$ cat src/rtl/fdiv_seq.sv
// fdiv_seq: sequencer around a fixed-latency fdiv datapath.
// Latches operands, short-circuits special cases, holds the result until consumed.
module fdiv_seq #(
    parameter int unsigned LAT = 2
) (
    input  logic        clk,
    input  logic        rstn,
    input  logic        in_valid,
    output logic        in_ready,
    input  logic [31:0] x,
    input  logic [31:0] y,
    output logic [31:0] fdiv_x,
    output logic [31:0] fdiv_y,
    input  logic [31:0] fdiv_res,
    output logic        out_valid,
    input  logic        out_ready,
    output logic [31:0] res,
    output logic        dz
);

    typedef enum logic [1:0] {
        IDLE,
        BUSY,
        DONE
    } state_t;

    state_t      state;
    logic [3:0]  cnt;
    logic [31:0] op_x;
    logic [31:0] op_y;
    logic [31:0] res_q;
    logic        dz_q;
    logic        in_ready_q;
    logic        out_valid_q;

    logic        sgn;
    logic        y_zero;
    logic        x_zero;
    logic        x_inf;
    logic        special;
    logic [31:0] spec_res;
    logic        spec_dz;

    assign sgn    = x[31] ^ y[31];
    assign y_zero = (y[30:23] == 8'h00);
    assign x_zero = (x[30:23] == 8'h00);
    assign x_inf  = (x[30:23] == 8'hff);

    // Classify the incoming pair; zero divisor wins over everything else.
    always_comb begin
        special  = 1'b1;
        spec_dz  = 1'b0;
        spec_res = {sgn, 8'hff, 23'h0};
        if (y_zero) begin
            spec_dz = 1'b1;
        end else if (x_zero) begin
            spec_res = {sgn, 8'h00, 23'h0};
        end else if (x_inf) begin
            spec_res = {sgn, 8'hff, 23'h0};
        end else begin
            special = 1'b0;
        end
    end

    // Control FSM: accept, wait out the datapath latency, hold result.
    always_ff @(posedge clk) begin
        if (!rstn) begin
            state       <= IDLE;
            cnt         <= 4'd0;
            op_x        <= 32'h0;
            op_y        <= 32'h0;
            res_q       <= 32'h0;
            dz_q        <= 1'b0;
            in_ready_q  <= 1'b1;
            out_valid_q <= 1'b0;
        end else begin
            unique case (state)
                IDLE: begin
                    if (in_valid) begin
                        op_x       <= x;
                        op_y       <= y;
                        in_ready_q <= 1'b0;
                        if (special) begin
                            res_q       <= spec_res;
                            dz_q        <= spec_dz;
                            out_valid_q <= 1'b1;
                            state       <= DONE;
                        end else begin
                            cnt   <= 4'(LAT);
                            dz_q  <= 1'b0;
                            state <= BUSY;
                        end
                    end
                end
                BUSY: begin
                    if (cnt == 4'd1) begin
                        res_q       <= fdiv_res;
                        cnt         <= 4'd0;
                        out_valid_q <= 1'b1;
                        state       <= DONE;
                    end else begin
                        cnt <= cnt - 4'd1;
                    end
                end
                DONE: begin
                    if (out_ready) begin
                        out_valid_q <= 1'b0;
                        in_ready_q  <= 1'b1;
                        state       <= IDLE;
                    end
                end
                default: begin
                    out_valid_q <= 1'b0;
                    in_ready_q  <= 1'b1;
                    state       <= IDLE;
                end
            endcase
        end
    end

    assign in_ready  = in_ready_q;
    assign out_valid = out_valid_q;
    assign fdiv_x    = op_x;
    assign fdiv_y    = op_y;
    assign res       = res_q;
    assign dz        = dz_q;

endmodule

$ cat config.mk
export PLATFORM = ihp-sg13g2
export DESIGN_NAME = fdiv_seq
export DESIGN_NICKNAME = d
export VERILOG_FILES = /design/src/rtl/fdiv_seq.sv
export SDC_FILE = /design/constraint.sdc
export NUM_CORES = 1
export LEC_CHECK = 0
export ABC_AREA = 0
export BUFFER_PORTS_ARGS = -buffer_cell sg13g2_buf_1
export CAP_MARGIN = 30
export CORE_ASPECT_RATIO = 1.1
export CORE_MARGIN = 24
export CORE_UTILIZATION = 50
export DETAILED_ROUTE_END_ITERATION = 12
export GPL_ROUTABILITY_DRIVEN = 0
export PLACE_DENSITY = 0.83
export SYNTH_ARGS = -nofsm -noshare
export SYNTH_HDL_FRONTEND = slang
export SYNTH_SLANG_ARGS = --single-unit
$ cat constraint.sdc
create_clock -name clk -period 1.5 [get_ports clk]
set_input_delay 0.075 -clock clk [delete_from_list [all_inputs] [get_ports clk]]
set_output_delay 0.075 -clock clk [all_outputs]
set_load 0.03 [all_outputs]
==> impl_metrics.prom, run 1 <==
# TYPE chip_impl_metric gauge
chip_impl_info{name="status",value="finished, violations left"} 1
chip_impl_info{name="violations",value="max-fanout violations"} 1
chip_impl_info{name="combinational_family_with_the_most_area_after_synthesis",value="simple AND/OR/NAND/NOR gates"} 1
chip_impl_metric{name="clock_network_latency_to_the_later_pin_of_the_worst_skew_pair",unit="ns"} 0.33
chip_impl_metric{name="drcViolationCount",unit=""} 0
chip_impl_info{name="worst_hold_path_type",value="input pin to flip-flop"} 1
chip_impl_metric{name="post_route_design_area",unit="um2"} 12700
chip_impl_info{name="cpMostUsedCell",value="buf_1"} 1
chip_impl_metric{name="wl",unit="um"} 24700
chip_impl_metric{name="hold-worst-slack",unit="ns"} 0.0244
chip_impl_metric{name="rows",unit=""} 35
chip_impl_metric{name="pins_over_their_fanout_limit",unit=""} 1
chip_impl_metric{name="insertedDiodeCount",unit=""} 0
chip_impl_metric{name="vias",unit=""} 4977
chip_impl_metric{name="timing.slew.headroom",unit=""} 0.867
chip_impl_metric{name="syn-cell-area",unit="um2"} 8460
chip_impl_metric{name="preCtsSetupSlack",unit="ns"} 0.124
chip_impl_metric{name="fp.dieH",unit="um"} 184
chip_impl_metric{name="worst_pin_slew",unit="ns"} 0.334
chip_impl_metric{name="detailedPlacementHpwl",unit="um"} 17700
chip_impl_metric{name="synth_compound_gate_area_share",unit=""} 0.120
chip_impl_metric{name="synth_top_cell_area_share",unit=""} 0.608
chip_impl_metric{name="power.net_switching",unit="uW"} 1140
chip_impl_metric{name="power_share_of_the_clock_group",unit=""} 0.236
chip_impl_metric{name="peakVddDrop",unit="V"} 0.0147
chip_impl_metric{name="final-max-slew-violation-count",unit=""} 0
chip_impl_metric{name="critPathMaxFanout",unit=""} 8
chip_impl_metric{name="dpl-instance-area",unit="um2"} 10700
chip_impl_metric{name="synth_sequential_area_ratio",unit=""} 0.608
chip_impl_info{name="tritoncts",value="built"} 1
chip_impl_metric{name="grt_pass1_wl",unit="um"} 36600
chip_impl_metric{name="vias_per_cell",unit=""} 5.34
chip_impl_metric{name="hold_viol_final",unit=""} 0
chip_impl_metric{name="ff2ff_setup_slack",unit="ns"} 0.16
chip_impl_metric{name="vias_in_the_first_global_route",unit=""} 4934
chip_impl_metric{name="power.share.switching",unit=""} 0.183
chip_impl_metric{name="boundaryPins",unit=""} 199
chip_impl_metric{name="numPortBuffers",unit=""} 198
chip_impl_metric{name="synth_seq_cells",unit=""} 105
chip_impl_metric{name="synth_simple_gate_area_share",unit=""} 0.216
chip_impl_info{name="crit_path_top_delay_cell",value="dlygate4sd3_1"} 1
chip_impl_metric{name="setup_viol",unit=""} 0
chip_impl_metric{name="routed_length_per_placed_instance",unit="um"} 26.5
chip_impl_metric{name="cts.sink_count",unit=""} 105
chip_impl_info{name="synthTopCellsByCount",value="nand2_1 (144), dfrbpq_1 (105), a21oi_1 (92)"} 1
chip_impl_metric{name="crit_required",unit="ns"} 1.71
chip_impl_metric{name="multi_input_combinational_cell_area",unit="um2"} 2890
chip_impl_metric{name="cts_made_buffers",unit=""} 17
chip_impl_metric{name="final.min_clock_period",unit="ns"} 1.38
chip_impl_metric{name="total_leakage_power",unit="uW"} 0.323
chip_impl_metric{name="post-route-worst-setup-slack",unit="ns"} 0.121
chip_impl_metric{name="power.combinational.fraction",unit=""} 0.120
chip_impl_metric{name="grt-ovfl-total",unit=""} 0
chip_impl_metric{name="yosys.area_share.xor_xnor",unit=""} 0.00515
chip_impl_metric{name="timing.setup.tns",unit="ns"} 0
chip_impl_info{name="synth_area_leader_cell",value="dfrbpq_1"} 1
chip_impl_info{name="setup_repair_after_global_routing_missed_its_margin",value="no"} 1
chip_impl_metric{name="clockBufferDepth",unit=""} 2
chip_impl_metric{name="layout.area.seq",unit="um2"} 5140
chip_impl_info{name="post-synth-top-count-cell",value="nand2_1"} 1
chip_impl_metric{name="post_synth_num_cell_types",unit=""} 27
chip_impl_metric{name="grt_start_max_net_pins",unit=""} 17
chip_impl_info{name="cp-end-kind",value="flip-flop"} 1
chip_impl_metric{name="yosysWarningCount",unit=""} 1
chip_impl_metric{name="area_delta_synth_final",unit="%"} 50.5
chip_impl_metric{name="final.fill_count",unit=""} 662
chip_impl_metric{name="synth.mux.area_fraction",unit=""} 0
chip_impl_info{name="ys.flop_type",value="dfrbpq_1"} 1
chip_impl_metric{name="floorplan.die.width",unit="um"} 172
chip_impl_metric{name="synth.avg_cell_area",unit="um2"} 17.2
chip_impl_info{name="timing.critical_path.from_type",value="input pin"} 1
chip_impl_metric{name="dr.first_iter.drc_count",unit=""} 334
chip_impl_metric{name="layout.nets",unit=""} 1027
chip_impl_metric{name="cts.reportedPaths.clkPinSlew",unit="ns"} 0.04
chip_impl_metric{name="slowest_delay",unit="ns"} 0.37
chip_impl_metric{name="track_usage",unit=""} 0.103
chip_impl_metric{name="clock_skew",unit="ns"} 0.00373
chip_impl_metric{name="cts-htree-levels",unit=""} 4
chip_impl_metric{name="maxCapViolCount",unit=""} 0
chip_impl_metric{name="drive_gt1_frac",unit=""} 0.0322
chip_impl_metric{name="num_tap_cells",unit=""} 0
chip_impl_metric{name="pwr-share-seq",unit=""} 0.643
chip_impl_metric{name="power.internal",unit="uW"} 5080
chip_impl_metric{name="timing.fmax",unit="GHz"} 0.725
chip_impl_info{name="clock-root-buffer",value="buf_4"} 1
chip_impl_info{name="path_type_of_the_worst_setup_path",value="input pin to flip-flop"} 1
chip_impl_metric{name="starting_utilization_of_the_core_area",unit=""} 0.516
chip_impl_metric{name="power_density",unit="nW/um2"} 489
chip_impl_info{name="path_cells",value="dlygate4sd3_1 -> buf_1 -> nor4_1 -> and2_1 -> a21oi_2 -> buf_2 -> buf_1 -> nand3_1 -> a21oi_1"} 1
chip_impl_metric{name="detailedRoute.firstPassIterationCount",unit=""} 4
chip_impl_metric{name="worstPathArrival",unit="ns"} 1.59
chip_impl_info{name="post_synth_main_area_contributors",value="dfrbpq_1 (61%), nand2_1 (12%), a21oi_1 (9.9%), nand3_1 (5.1%), buf_1 (2.1%)"} 1
chip_impl_metric{name="die_area",unit="um2"} 31700
chip_impl_metric{name="routed_antenna_nets",unit=""} 0
chip_impl_metric{name="grt_antenna_before_repair",unit=""} 0
chip_impl_metric{name="min_period_over_period",unit=""} 0.920
chip_impl_metric{name="coreArea",unit="um2"} 16400
chip_impl_metric{name="gate_count_post_synth",unit=""} 491
==> metrics by stage <==
| stage | power (uW) | utilization | std cells |
|---|---|---|---|
| finish | 6220 | 0.777 | 932 |
| global route | 6430 | 0.777 | 932 |
| CTS | 6250 | 0.776 | 931 |
| detailed placement | 4610 | 0.653 | 810 |
| global placement | 4590 | 0.653 | 810 |
| floorplan | 4390 | - | 595 |
==> worst paths after layout <==
check	from	to	cells past startpoint
max reg2reg	state[1]	fdiv_y[6]	7
min	in_valid	state[0]	4
max	y[23]	res[17]	9
min reg2reg	fdiv_x[29]	fdiv_x[29]	2
==> routing by layer <==
metal   wire [um]  vias up  GRT usage  part of all wire
Metal1          -     2509          -                 -
Metal4       1840        0    0.00930             0.074
Metal3       9340      197      0.136              0.38
Metal2      13500     2271      0.285              0.55
Metal5          0        -          0                 0
==> power groups by stage <==
stage / logic (uW) / registers (uW) / clock network, uW
2_1_floorplan: 242 / 4140 / 0
3_3_place_gp: 555 / 4030 / 0
3_5_place_dp: 570 / 4040 / 0
4_1_cts: 726 / 4000 / 1530
5_1_grt: 814 / 4010 / 1610
6_report: 749 / 4000 / 1470
==> cells by family (layout without fill, tap and decap cells) <==
family	Yosys count	count (layout)
simple gates	225	225
compound gates	109	109
flops	105	105
buf+inv	48	385
xor+xnor	3	3
other cells	1	105
==> cell type report <==
class | instances | area share
flip-flops and latches | 105 | 0.404
repair buffers | 351 | 0.271
multi-input cells | 337 | 0.227
tie cells | 105 | 0.0599
clock buffers | 17 | 0.0308
inverters | 10 | 0.00428
clock inverters | 7 | 0.00299
==> critical path, delay by kind of cell <==
kind,cells,cell delay [ns]
buffers and inverters,4,0.75
AOI/OAI and AO/OA,2,0.21
and+or+nand+nor,3,0.55
==> cell usage in the layout, fill, tap and decap left out <==
cell type	instances
dlygate4sd3_1	97
buf_4	2
dfrbpq_1	105
and2_1	4
a221oi_1	1
nand3_1	48
inv_1	17
a21oi_1	92
a21oi_2	1
a22oi_1	10
nor4_1	2
nor2b_2	2
tiehi	105
nand2b_1	2
nand4_1	2
and4_1	3
buf_1	246
buf_8	16
and3_1	1
nand3b_1	1
buf_2	7
nor3_1	2
xnor2_1	3
o21ai_1	5
nor2_1	8
nand2_1	144
nor2b_1	4
nor4_2	2
==> state kept, by name, indices dropped and copies added, names as in the netlist <==
signal,cells
cnt,4
dz,1
fdiv_x,32
fdiv_y,32
in_ready,1
out_valid,1
res,32
state,2
==> what timing repair did <==
item	CTS	global route
setup buffers	0	1
hold buffers	97	0
hold endpoints to repair	99	0
setup endpoints to repair	0	12
resized for setup	0	2
No activity file was read; power rests on OpenSTA's default activity.
==> run 2: changes to the inputs <==
- SETUP_SLACK_MARGIN: default -> 0.3
==> run 2 against run 1 <==
Compared with the run above:
- the flow still finishes with violations (max-fanout violations)
- clock-buffer cell count is the same
- flip-flop and latch count is the same
- hold slack lost 0.0012 ns
- critical path depth shrank 2
==> impl_metrics.prom, run 2 (synthesis gave the netlist of run 1 again) <==
# TYPE chip_impl_metric gauge
chip_impl_metric{name="cts.reportedPaths.clkPinSlew",unit="ns"} 0.04
chip_impl_metric{name="rows",unit=""} 35
chip_impl_info{name="clock-root-buffer",value="buf_4"} 1
chip_impl_metric{name="worstPathArrival",unit="ns"} 1.34
chip_impl_metric{name="total_leakage_power",unit="uW"} 0.316
chip_impl_metric{name="crit_required",unit="ns"} 1.70
chip_impl_metric{name="track_usage",unit=""} 0.102
chip_impl_metric{name="layoutNonFillerInstCount",unit=""} 940
chip_impl_metric{name="setup_viol",unit=""} 0
chip_impl_metric{name="dpl-instance-area",unit="um2"} 10700
chip_impl_metric{name="power_density",unit="nW/um2"} 484
chip_impl_metric{name="coreArea",unit="um2"} 16400
chip_impl_metric{name="grt_start_max_net_pins",unit=""} 17
chip_impl_metric{name="vias",unit=""} 5045
chip_impl_metric{name="number_of_placed_instances_with_taps_included",unit=""} 810
chip_impl_metric{name="post-route-worst-setup-slack",unit="ns"} 0.357
chip_impl_metric{name="post_route_design_area",unit="um2"} 12900
chip_impl_metric{name="wl",unit="um"} 24700
chip_impl_metric{name="min_period_over_period",unit=""} 0.762
chip_impl_info{name="violations",value="max-fanout violations"} 1
chip_impl_metric{name="insertedDiodeCount",unit=""} 0
chip_impl_metric{name="hold_viol_final",unit=""} 0
chip_impl_metric{name="cts_made_buffers",unit=""} 17
chip_impl_info{name="worst_hold_path_type",value="input pin to flip-flop"} 1
chip_impl_metric{name="drive_gt1_frac",unit=""} 0.0564
chip_impl_metric{name="boundaryPins",unit=""} 199
chip_impl_metric{name="drcViolationCount",unit=""} 0
chip_impl_metric{name="clockBufferDepth",unit=""} 2
chip_impl_info{name="setup_repair_after_global_routing_missed_its_margin",value="no"} 1
chip_impl_metric{name="clock_skew",unit="ns"} 0.00383
chip_impl_metric{name="grt_antenna_before_repair",unit=""} 0
chip_impl_metric{name="final.min_clock_period",unit="ns"} 1.14
chip_impl_info{name="mostFrequentLayoutCells",value="buf_1 (237), nand2_1 (143), tiehi (105)"} 1
chip_impl_metric{name="maxCapViolCount",unit=""} 0
chip_impl_metric{name="fp.dieH",unit="um"} 184
chip_impl_metric{name="floorplan.die.width",unit="um"} 172
chip_impl_info{name="path_type_of_the_worst_setup_path",value="flip-flop to flip-flop"} 1
chip_impl_info{name="cp-end-kind",value="flip-flop"} 1
chip_impl_metric{name="preCtsSetupSlack",unit="ns"} 0.124
chip_impl_metric{name="detailedRoute.firstPassIterationCount",unit=""} 4
chip_impl_metric{name="vias_in_the_first_global_route",unit=""} 4994
chip_impl_metric{name="timing.fmax",unit="GHz"} 0.875
chip_impl_metric{name="layout.nets",unit=""} 1035
chip_impl_metric{name="clock_network_latency_to_the_later_pin_of_the_worst_skew_pair",unit="ns"} 0.33
chip_impl_info{name="mostFrequentLayoutCell",value="buf_1"} 1
chip_impl_metric{name="timing.setup.tns",unit="ns"} 0
chip_impl_metric{name="dr.first_iter.drc_count",unit=""} 392
chip_impl_info{name="timing.critical_path.from_type",value="flip-flop"} 1
chip_impl_metric{name="area_delta_synth_final",unit="%"} 52.5
chip_impl_metric{name="worst_pin_slew",unit="ns"} 0.324
chip_impl_metric{name="final-max-slew-violation-count",unit=""} 0
chip_impl_metric{name="critPathMaxFanout",unit=""} 7
chip_impl_metric{name="die_area",unit="um2"} 31700
chip_impl_metric{name="numPortBuffers",unit=""} 198
chip_impl_metric{name="grt_pass1_wl",unit="um"} 36500
chip_impl_metric{name="peakVddDrop",unit="V"} 0.0157
chip_impl_metric{name="cts.sink_count",unit=""} 105
chip_impl_metric{name="p_total",unit="uW"} 6250
chip_impl_metric{name="routed_length_per_placed_instance",unit="um"} 26.3
chip_impl_metric{name="pins_over_their_fanout_limit",unit=""} 1
chip_impl_metric{name="final.fill_count",unit=""} 640
chip_impl_metric{name="num_tap_cells",unit=""} 0
chip_impl_metric{name="routed_antenna_nets",unit=""} 0
chip_impl_metric{name="detailedPlacementHpwl",unit="um"} 17700
chip_impl_metric{name="starting_utilization_of_the_core_area",unit=""} 0.516
chip_impl_metric{name="timing.slew.headroom",unit=""} 0.871
chip_impl_metric{name="vias_per_cell",unit=""} 5.37
chip_impl_info{name="status",value="finished, violations left"} 1
chip_impl_metric{name="cts-htree-levels",unit=""} 4
chip_impl_info{name="tritoncts",value="built"} 1
chip_impl_metric{name="grt-ovfl-total",unit=""} 0
==> run 2: cell types whose count changed in the layout (fill, tap and decap cells not counted), moves of 2 or more <==
cell	previous run	this run
buf_2	7	19
buf_1	246	237
buf_8	16	19
buf_4	2	4
dfrbpq_1	105	103
dfrbpq_2	0	2
==> run 2: timing repair <==
action / CTS / global route
hold buffers: 97 / 0
setup endpoints to repair: 60 / 88
hold endpoints to repair: 99 / 0
resized for setup: 13 / 18
setup buffers: 4 / 5
pin swaps: 0 / 1
==> run 2: final cells by class <==
cell class	count	area [um2]	area share
Inverter	10	54.4	0.00422
Clock buffer	17	392	0.0304
Multi-Input combinational cell	337	2910	0.226
Clock inverter	7	38.1	0.00295
Tie cell	105	762	0.0591
Timing Repair Buffer	359	3590	0.278
Sequential cell	105	5150	0.399
==> run 2: layer usage <==
layer	global-route usage	up-vias	wire, um
Metal1	-	2522	-
Metal4	0.00268	0	1100
Metal3	0.139	193	9510
Metal2	0.284	2330	14100
Metal5	0	-	0
==> run 2: worst max-delay path: stages (launching register included) <==
cell,delay [ns]
dfrbpq_2,0.20
nor2b_2,0.07
nor2b_2,0.19
buf_8,0.12
buf_2,0.12
buf_1,0.14
nand2_1,0.09
a21oi_1,0.08
==> run 2: per-stage QoR <==
stage	util	hold slack [ns]
after detailed placement	0.653	0.240
final	0.787	0.0232
after floorplan	-	0.140
after global placement	0.653	0.236
after global routing	0.787	0.0101
after CTS	0.780	0.0105
==> run 2: path summary, 6_finish.rpt <==
check                           startpoint    endpoint  slack [ns]  depth (start not counted)
worst min register to register     res[21]     res[21]        0.30                          2
worst max-delay path              state[1]  fdiv_x[23]        0.36                          7
worst min-delay path              in_valid    state[0]        0.02                          4
worst max register to register    state[1]  fdiv_x[23]        0.36                          7
==> run 2: power breakdown <==
| group | total [uW] | internal [uW] | switching, uW |
|---|---|---|---|
| Sequential | 4000 | 3950 | 48.8 |
| Clock | 1470 | 818 | 649 |
| Combinational | 780 | 332 | 448 |
==> run 3: changes to the inputs <==
- ABC_AREA: 0 -> 1
- CORE_UTILIZATION: 50 -> 46
- PLACE_DENSITY: 0.83 -> 0.79
- clock period: 1.5 -> 0.9 ns (I/O delays scaled with it)
==> run 3 against run 2 <==
Compared with the run above:
- the run ends with max-fanout violations, negative setup slack unresolved
- non-clock buffer count up 135
- core utilization up 12 points
- setup slack worse by 0.60 ns
- maximum frequency shrank 0.31%
- die area grew 15%
- flip-flop and latch count stayed put
- first-iteration DRC count rose by 120%
- power rose to 3.4 times the previous value
- clock power rose to 3.0 times the previous value
- critical endpoint is now res[30]
- largest cell class is now buffers
==> impl_metrics.prom, run 3 <==
# TYPE chip_impl_metric gauge
chip_impl_metric{name="floorplan.die.width",unit="um"} 184
chip_impl_metric{name="layout.nets",unit=""} 1272
chip_impl_metric{name="fp.dieH",unit="um"} 198
chip_impl_info{name="setup_repair_after_global_routing_missed_its_margin",value="yes"} 1
chip_impl_metric{name="final.min_clock_period",unit="ns"} 1.15
chip_impl_metric{name="grt_antenna_before_repair",unit=""} 0
chip_impl_metric{name="timing.setup.tns",unit="ns"} -18.12
chip_impl_metric{name="min_period_over_period",unit=""} 1.27
chip_impl_metric{name="multi_input_combinational_cell_area",unit="um2"} 3550
chip_impl_metric{name="post_route_design_area",unit="um2"} 18100
chip_impl_metric{name="routed_antenna_nets",unit=""} 0
chip_impl_info{name="synth_area_leader_cell",value="dfrbpq_1"} 1
chip_impl_info{name="post-synth-top-count-cell",value="dfrbpq_1"} 1
chip_impl_metric{name="maxCapViolCount",unit=""} 0
chip_impl_metric{name="track_usage",unit=""} 0.126
chip_impl_metric{name="power_share_of_the_clock_group",unit=""} 0.207
chip_impl_info{name="cp-end-kind",value="flip-flop"} 1
chip_impl_metric{name="power_density",unit="nW/um2"} 1170
chip_impl_metric{name="area_delta_synth_final",unit="%"} 93.1
chip_impl_metric{name="numPortBuffers",unit=""} 198
chip_impl_metric{name="cts-htree-levels",unit=""} 4
chip_impl_metric{name="cts.sink_count",unit=""} 105
chip_impl_metric{name="coreArea",unit="um2"} 20000
chip_impl_metric{name="syn-cell-area",unit="um2"} 9400
chip_impl_metric{name="synth_top_cell_area_share",unit=""} 0.547
chip_impl_metric{name="gate_count_post_synth",unit=""} 600
chip_impl_metric{name="yosysWarningCount",unit=""} 1
chip_impl_metric{name="die_area",unit="um2"} 36500
chip_impl_metric{name="grt-ovfl-total",unit=""} 0
chip_impl_metric{name="synth_sequential_area_ratio",unit=""} 0.547
chip_impl_metric{name="grt_pass1_wl",unit="um"} 50000
chip_impl_metric{name="clock_network_latency_to_the_later_pin_of_the_worst_skew_pair",unit="ns"} 0.30
chip_impl_metric{name="wirelength_metal2",unit="um"} 20800
chip_impl_metric{name="cts.reportedPaths.clkPinSlew",unit="ns"} 0.03
chip_impl_info{name="worst_hold_path_type",value="input pin to flip-flop"} 1
chip_impl_info{name="tritoncts",value="built"} 1
chip_impl_info{name="mostFrequentLayoutCell",value="buf_1"} 1
chip_impl_metric{name="synth.avg_cell_area",unit="um2"} 15.7
chip_impl_metric{name="power.combinational.fraction",unit=""} 0.400
chip_impl_metric{name="critPathMaxFanout",unit=""} 8
chip_impl_metric{name="synth_seq_cells",unit=""} 105
chip_impl_info{name="synthTopCellsByCount",value="dfrbpq_1 (105), a21oi_1 (94), inv_1 (83), nand2_1 (83), o21ai_1 (68)"} 1
chip_impl_info{name="clock-root-buffer",value="buf_8"} 1
chip_impl_metric{name="power.internal",unit="uW"} 15100
chip_impl_metric{name="clock_skew",unit="ns"} 0.00919
chip_impl_info{name="ys.flop_type",value="dfrbpq_1"} 1
chip_impl_metric{name="dr.first_iter.drc_count",unit=""} 861
chip_impl_metric{name="detailedPlacementHpwl",unit="um"} 18200
chip_impl_metric{name="hold_viol_final",unit=""} 0
chip_impl_metric{name="detailedRoute.firstPassIterationCount",unit=""} 5
chip_impl_metric{name="post-route-worst-setup-slack",unit="ns"} -0.247
chip_impl_metric{name="final-max-slew-violation-count",unit=""} 0
chip_impl_info{name="status",value="finished, violations left"} 1
chip_impl_info{name="violations",value="max-fanout violations, negative setup slack"} 1
chip_impl_metric{name="routed_length_per_placed_instance",unit="um"} 35.8
chip_impl_metric{name="drive_gt1_frac",unit=""} 0.340
chip_impl_metric{name="power.net_switching",unit="uW"} 6120
chip_impl_metric{name="dpl-instance-area",unit="um2"} 12400
chip_impl_metric{name="metal3_routed_wl",unit="um"} 15800
chip_impl_metric{name="total_leakage_power",unit="uW"} 0.382
chip_impl_metric{name="pwr-share-seq",unit=""} 0.393
chip_impl_metric{name="rows",unit=""} 39
chip_impl_metric{name="worst_pin_slew",unit="ns"} 0.218
chip_impl_metric{name="timing.slew.headroom",unit=""} 0.913
chip_impl_metric{name="peakVddDrop",unit="V"} 0.0135
chip_impl_metric{name="clockBufferDepth",unit=""} 2
chip_impl_metric{name="vias_per_cell",unit=""} 6.07
chip_impl_metric{name="power.share.switching",unit=""} 0.288
chip_impl_metric{name="wl",unit="um"} 42400
chip_impl_metric{name="cts_made_buffers",unit=""} 17
chip_impl_metric{name="insertedDiodeCount",unit=""} 0
chip_impl_info{name="post_synth_main_area_contributors",value="dfrbpq_1 (55%), a21oi_1 (9.1%), o21ai_1 (6.6%), nand2_1 (6.4%), inv_1 (4.8%)"} 1
chip_impl_metric{name="layout.area.seq",unit="um2"} 5330
chip_impl_metric{name="worstPathArrival",unit="ns"} 1.31
chip_impl_info{name="timing.critical_path.from_type",value="flip-flop"} 1
chip_impl_metric{name="final.fill_count",unit=""} 449
chip_impl_metric{name="boundaryPins",unit=""} 199
chip_impl_metric{name="vias_in_the_first_global_route",unit=""} 6209
chip_impl_metric{name="pins_over_their_fanout_limit",unit=""} 1
chip_impl_metric{name="timing.fmax",unit="GHz"} 0.872
chip_impl_info{name="path_type_of_the_worst_setup_path",value="flip-flop to flip-flop"} 1
chip_impl_metric{name="drcViolationCount",unit=""} 0
chip_impl_metric{name="setup_viol",unit=""} 105
chip_impl_metric{name="wl_metal4",unit="um"} 5650
chip_impl_info{name="mostFrequentLayoutCells",value="buf_1 (273), buf_8 (130), dfrbpq_2 (105), tiehi (105), inv_1 (87)"} 1
chip_impl_metric{name="crit_required",unit="ns"} 1.07
chip_impl_metric{name="post_synth_num_cell_types",unit=""} 23
chip_impl_metric{name="num_tap_cells",unit=""} 0
chip_impl_metric{name="starting_utilization_of_the_core_area",unit=""} 0.469
chip_impl_metric{name="grt_start_max_net_pins",unit=""} 17
chip_impl_metric{name="vias",unit=""} 7188
run 3: cell count changes in the layout (fill, tap and decap cells not counted), moves of 50 or more:
cell,delta
buf_8,+111
nand2_1,-80
dlygate4sd3_1,-50
a21oi_2,+53
dfrbpq_1,-103
dfrbpq_2,+103
inv_1,+70
o21ai_1,+63
run 3: area by class of cell:
| cell class | instances | area share |
|---|---|---|
| Inverter | 83 | 0.0256 |
| Tie cell | 105 | 0.0420 |
| Multi-Input combinational cell | 366 | 0.195 |
| Clock buffer | 25 | 0.0445 |
| Sequential cell | 105 | 0.294 |
| Timing Repair Buffer | 494 | 0.397 |
| Clock inverter | 7 | 0.00210 |
run 3: per-stage QoR:
step / util / power [uW] / std cells / worst slack, ns / hold WS, ns
CTS: 0.867 / 19700 / 1121 / -0.145 / 0.00209
floorplan: - / 11100 / 704 / 0.00260 / 0.177
detailed placement: 0.620 / 12300 / 972 / -0.152 / 0.247
global placement: 0.620 / 12300 / 972 / -0.129 / 0.243
finish: 0.906 / 21200 / 1185 / -0.247 / 0.00790
global route: 0.906 / 21800 / 1185 / -0.291 / 0.00397
run 3: routing by layer:
layer,vias up,part of all wire,global-route usage
Metal1,3062,-,-
Metal2,3498,0.49,0.344
Metal3,608,0.37,0.167
Metal5,-,0.0024,0
Metal4,20,0.13,0.0137
run 3: final timing paths:
| path | start | end | slack (ns) | cells past startpoint |
|---|---|---|---|---|
| worst max-delay path | state[1] | res[30] | -0.25 | 10 |
| worst min-delay path | fdiv_res[1] | res[1] | 0.008 | 5 |
| worst max register to register | state[1] | res[30] | -0.25 | 10 |
| worst min register to register | res[1] | res[1] | 0.31 | 2 |
run 3: what timing repair did:
action / CTS / global route
gates resized for setup: 487 / 62
setup buffers: 70 / 64
endpoints found under the hold margin: 47 / 0
pin swaps: 42 / 32
hold buffers: 47 / 0
endpoints found under the setup margin: 204 / 204
run 3: cell families (layout without fill, tap and decap cells):
group	after synthesis	in the layout	share of synthesized area
AO/OA/AOI/OAI	175	175	0.176
XOR/XNOR	1	1	0.00154
flip-flops	105	105	0.547
other	1	105	0.000772
AND/OR/NAND/NOR	190	190	0.164
buffers and inverters	128	609	0.110
run 3: power groups by stage:
stage | Clock, uW | Sequential, uW | Combinational [uW]
after floorplan | 0 | 8670 | 2420
after global placement | 0 | 7880 | 4370
after detailed placement | 0 | 7920 | 4430
after CTS | 4230 | 8200 | 7270
after global routing | 4540 | 8370 | 8880
final | 4390 | 8330 | 8490
run 3: worst max-delay path: stages, from the launching register on:
cell	delay (ns)
dfrbpq_2	0.22
nor2_2	0.06
nand2_1	0.09
nand2_2	0.07
a21oi_2	0.13
buf_8	0.11
nand2_2	0.07
buf_8	0.10
nand2_2	0.04
nand2_2	0.05
nor2b_1	0.08
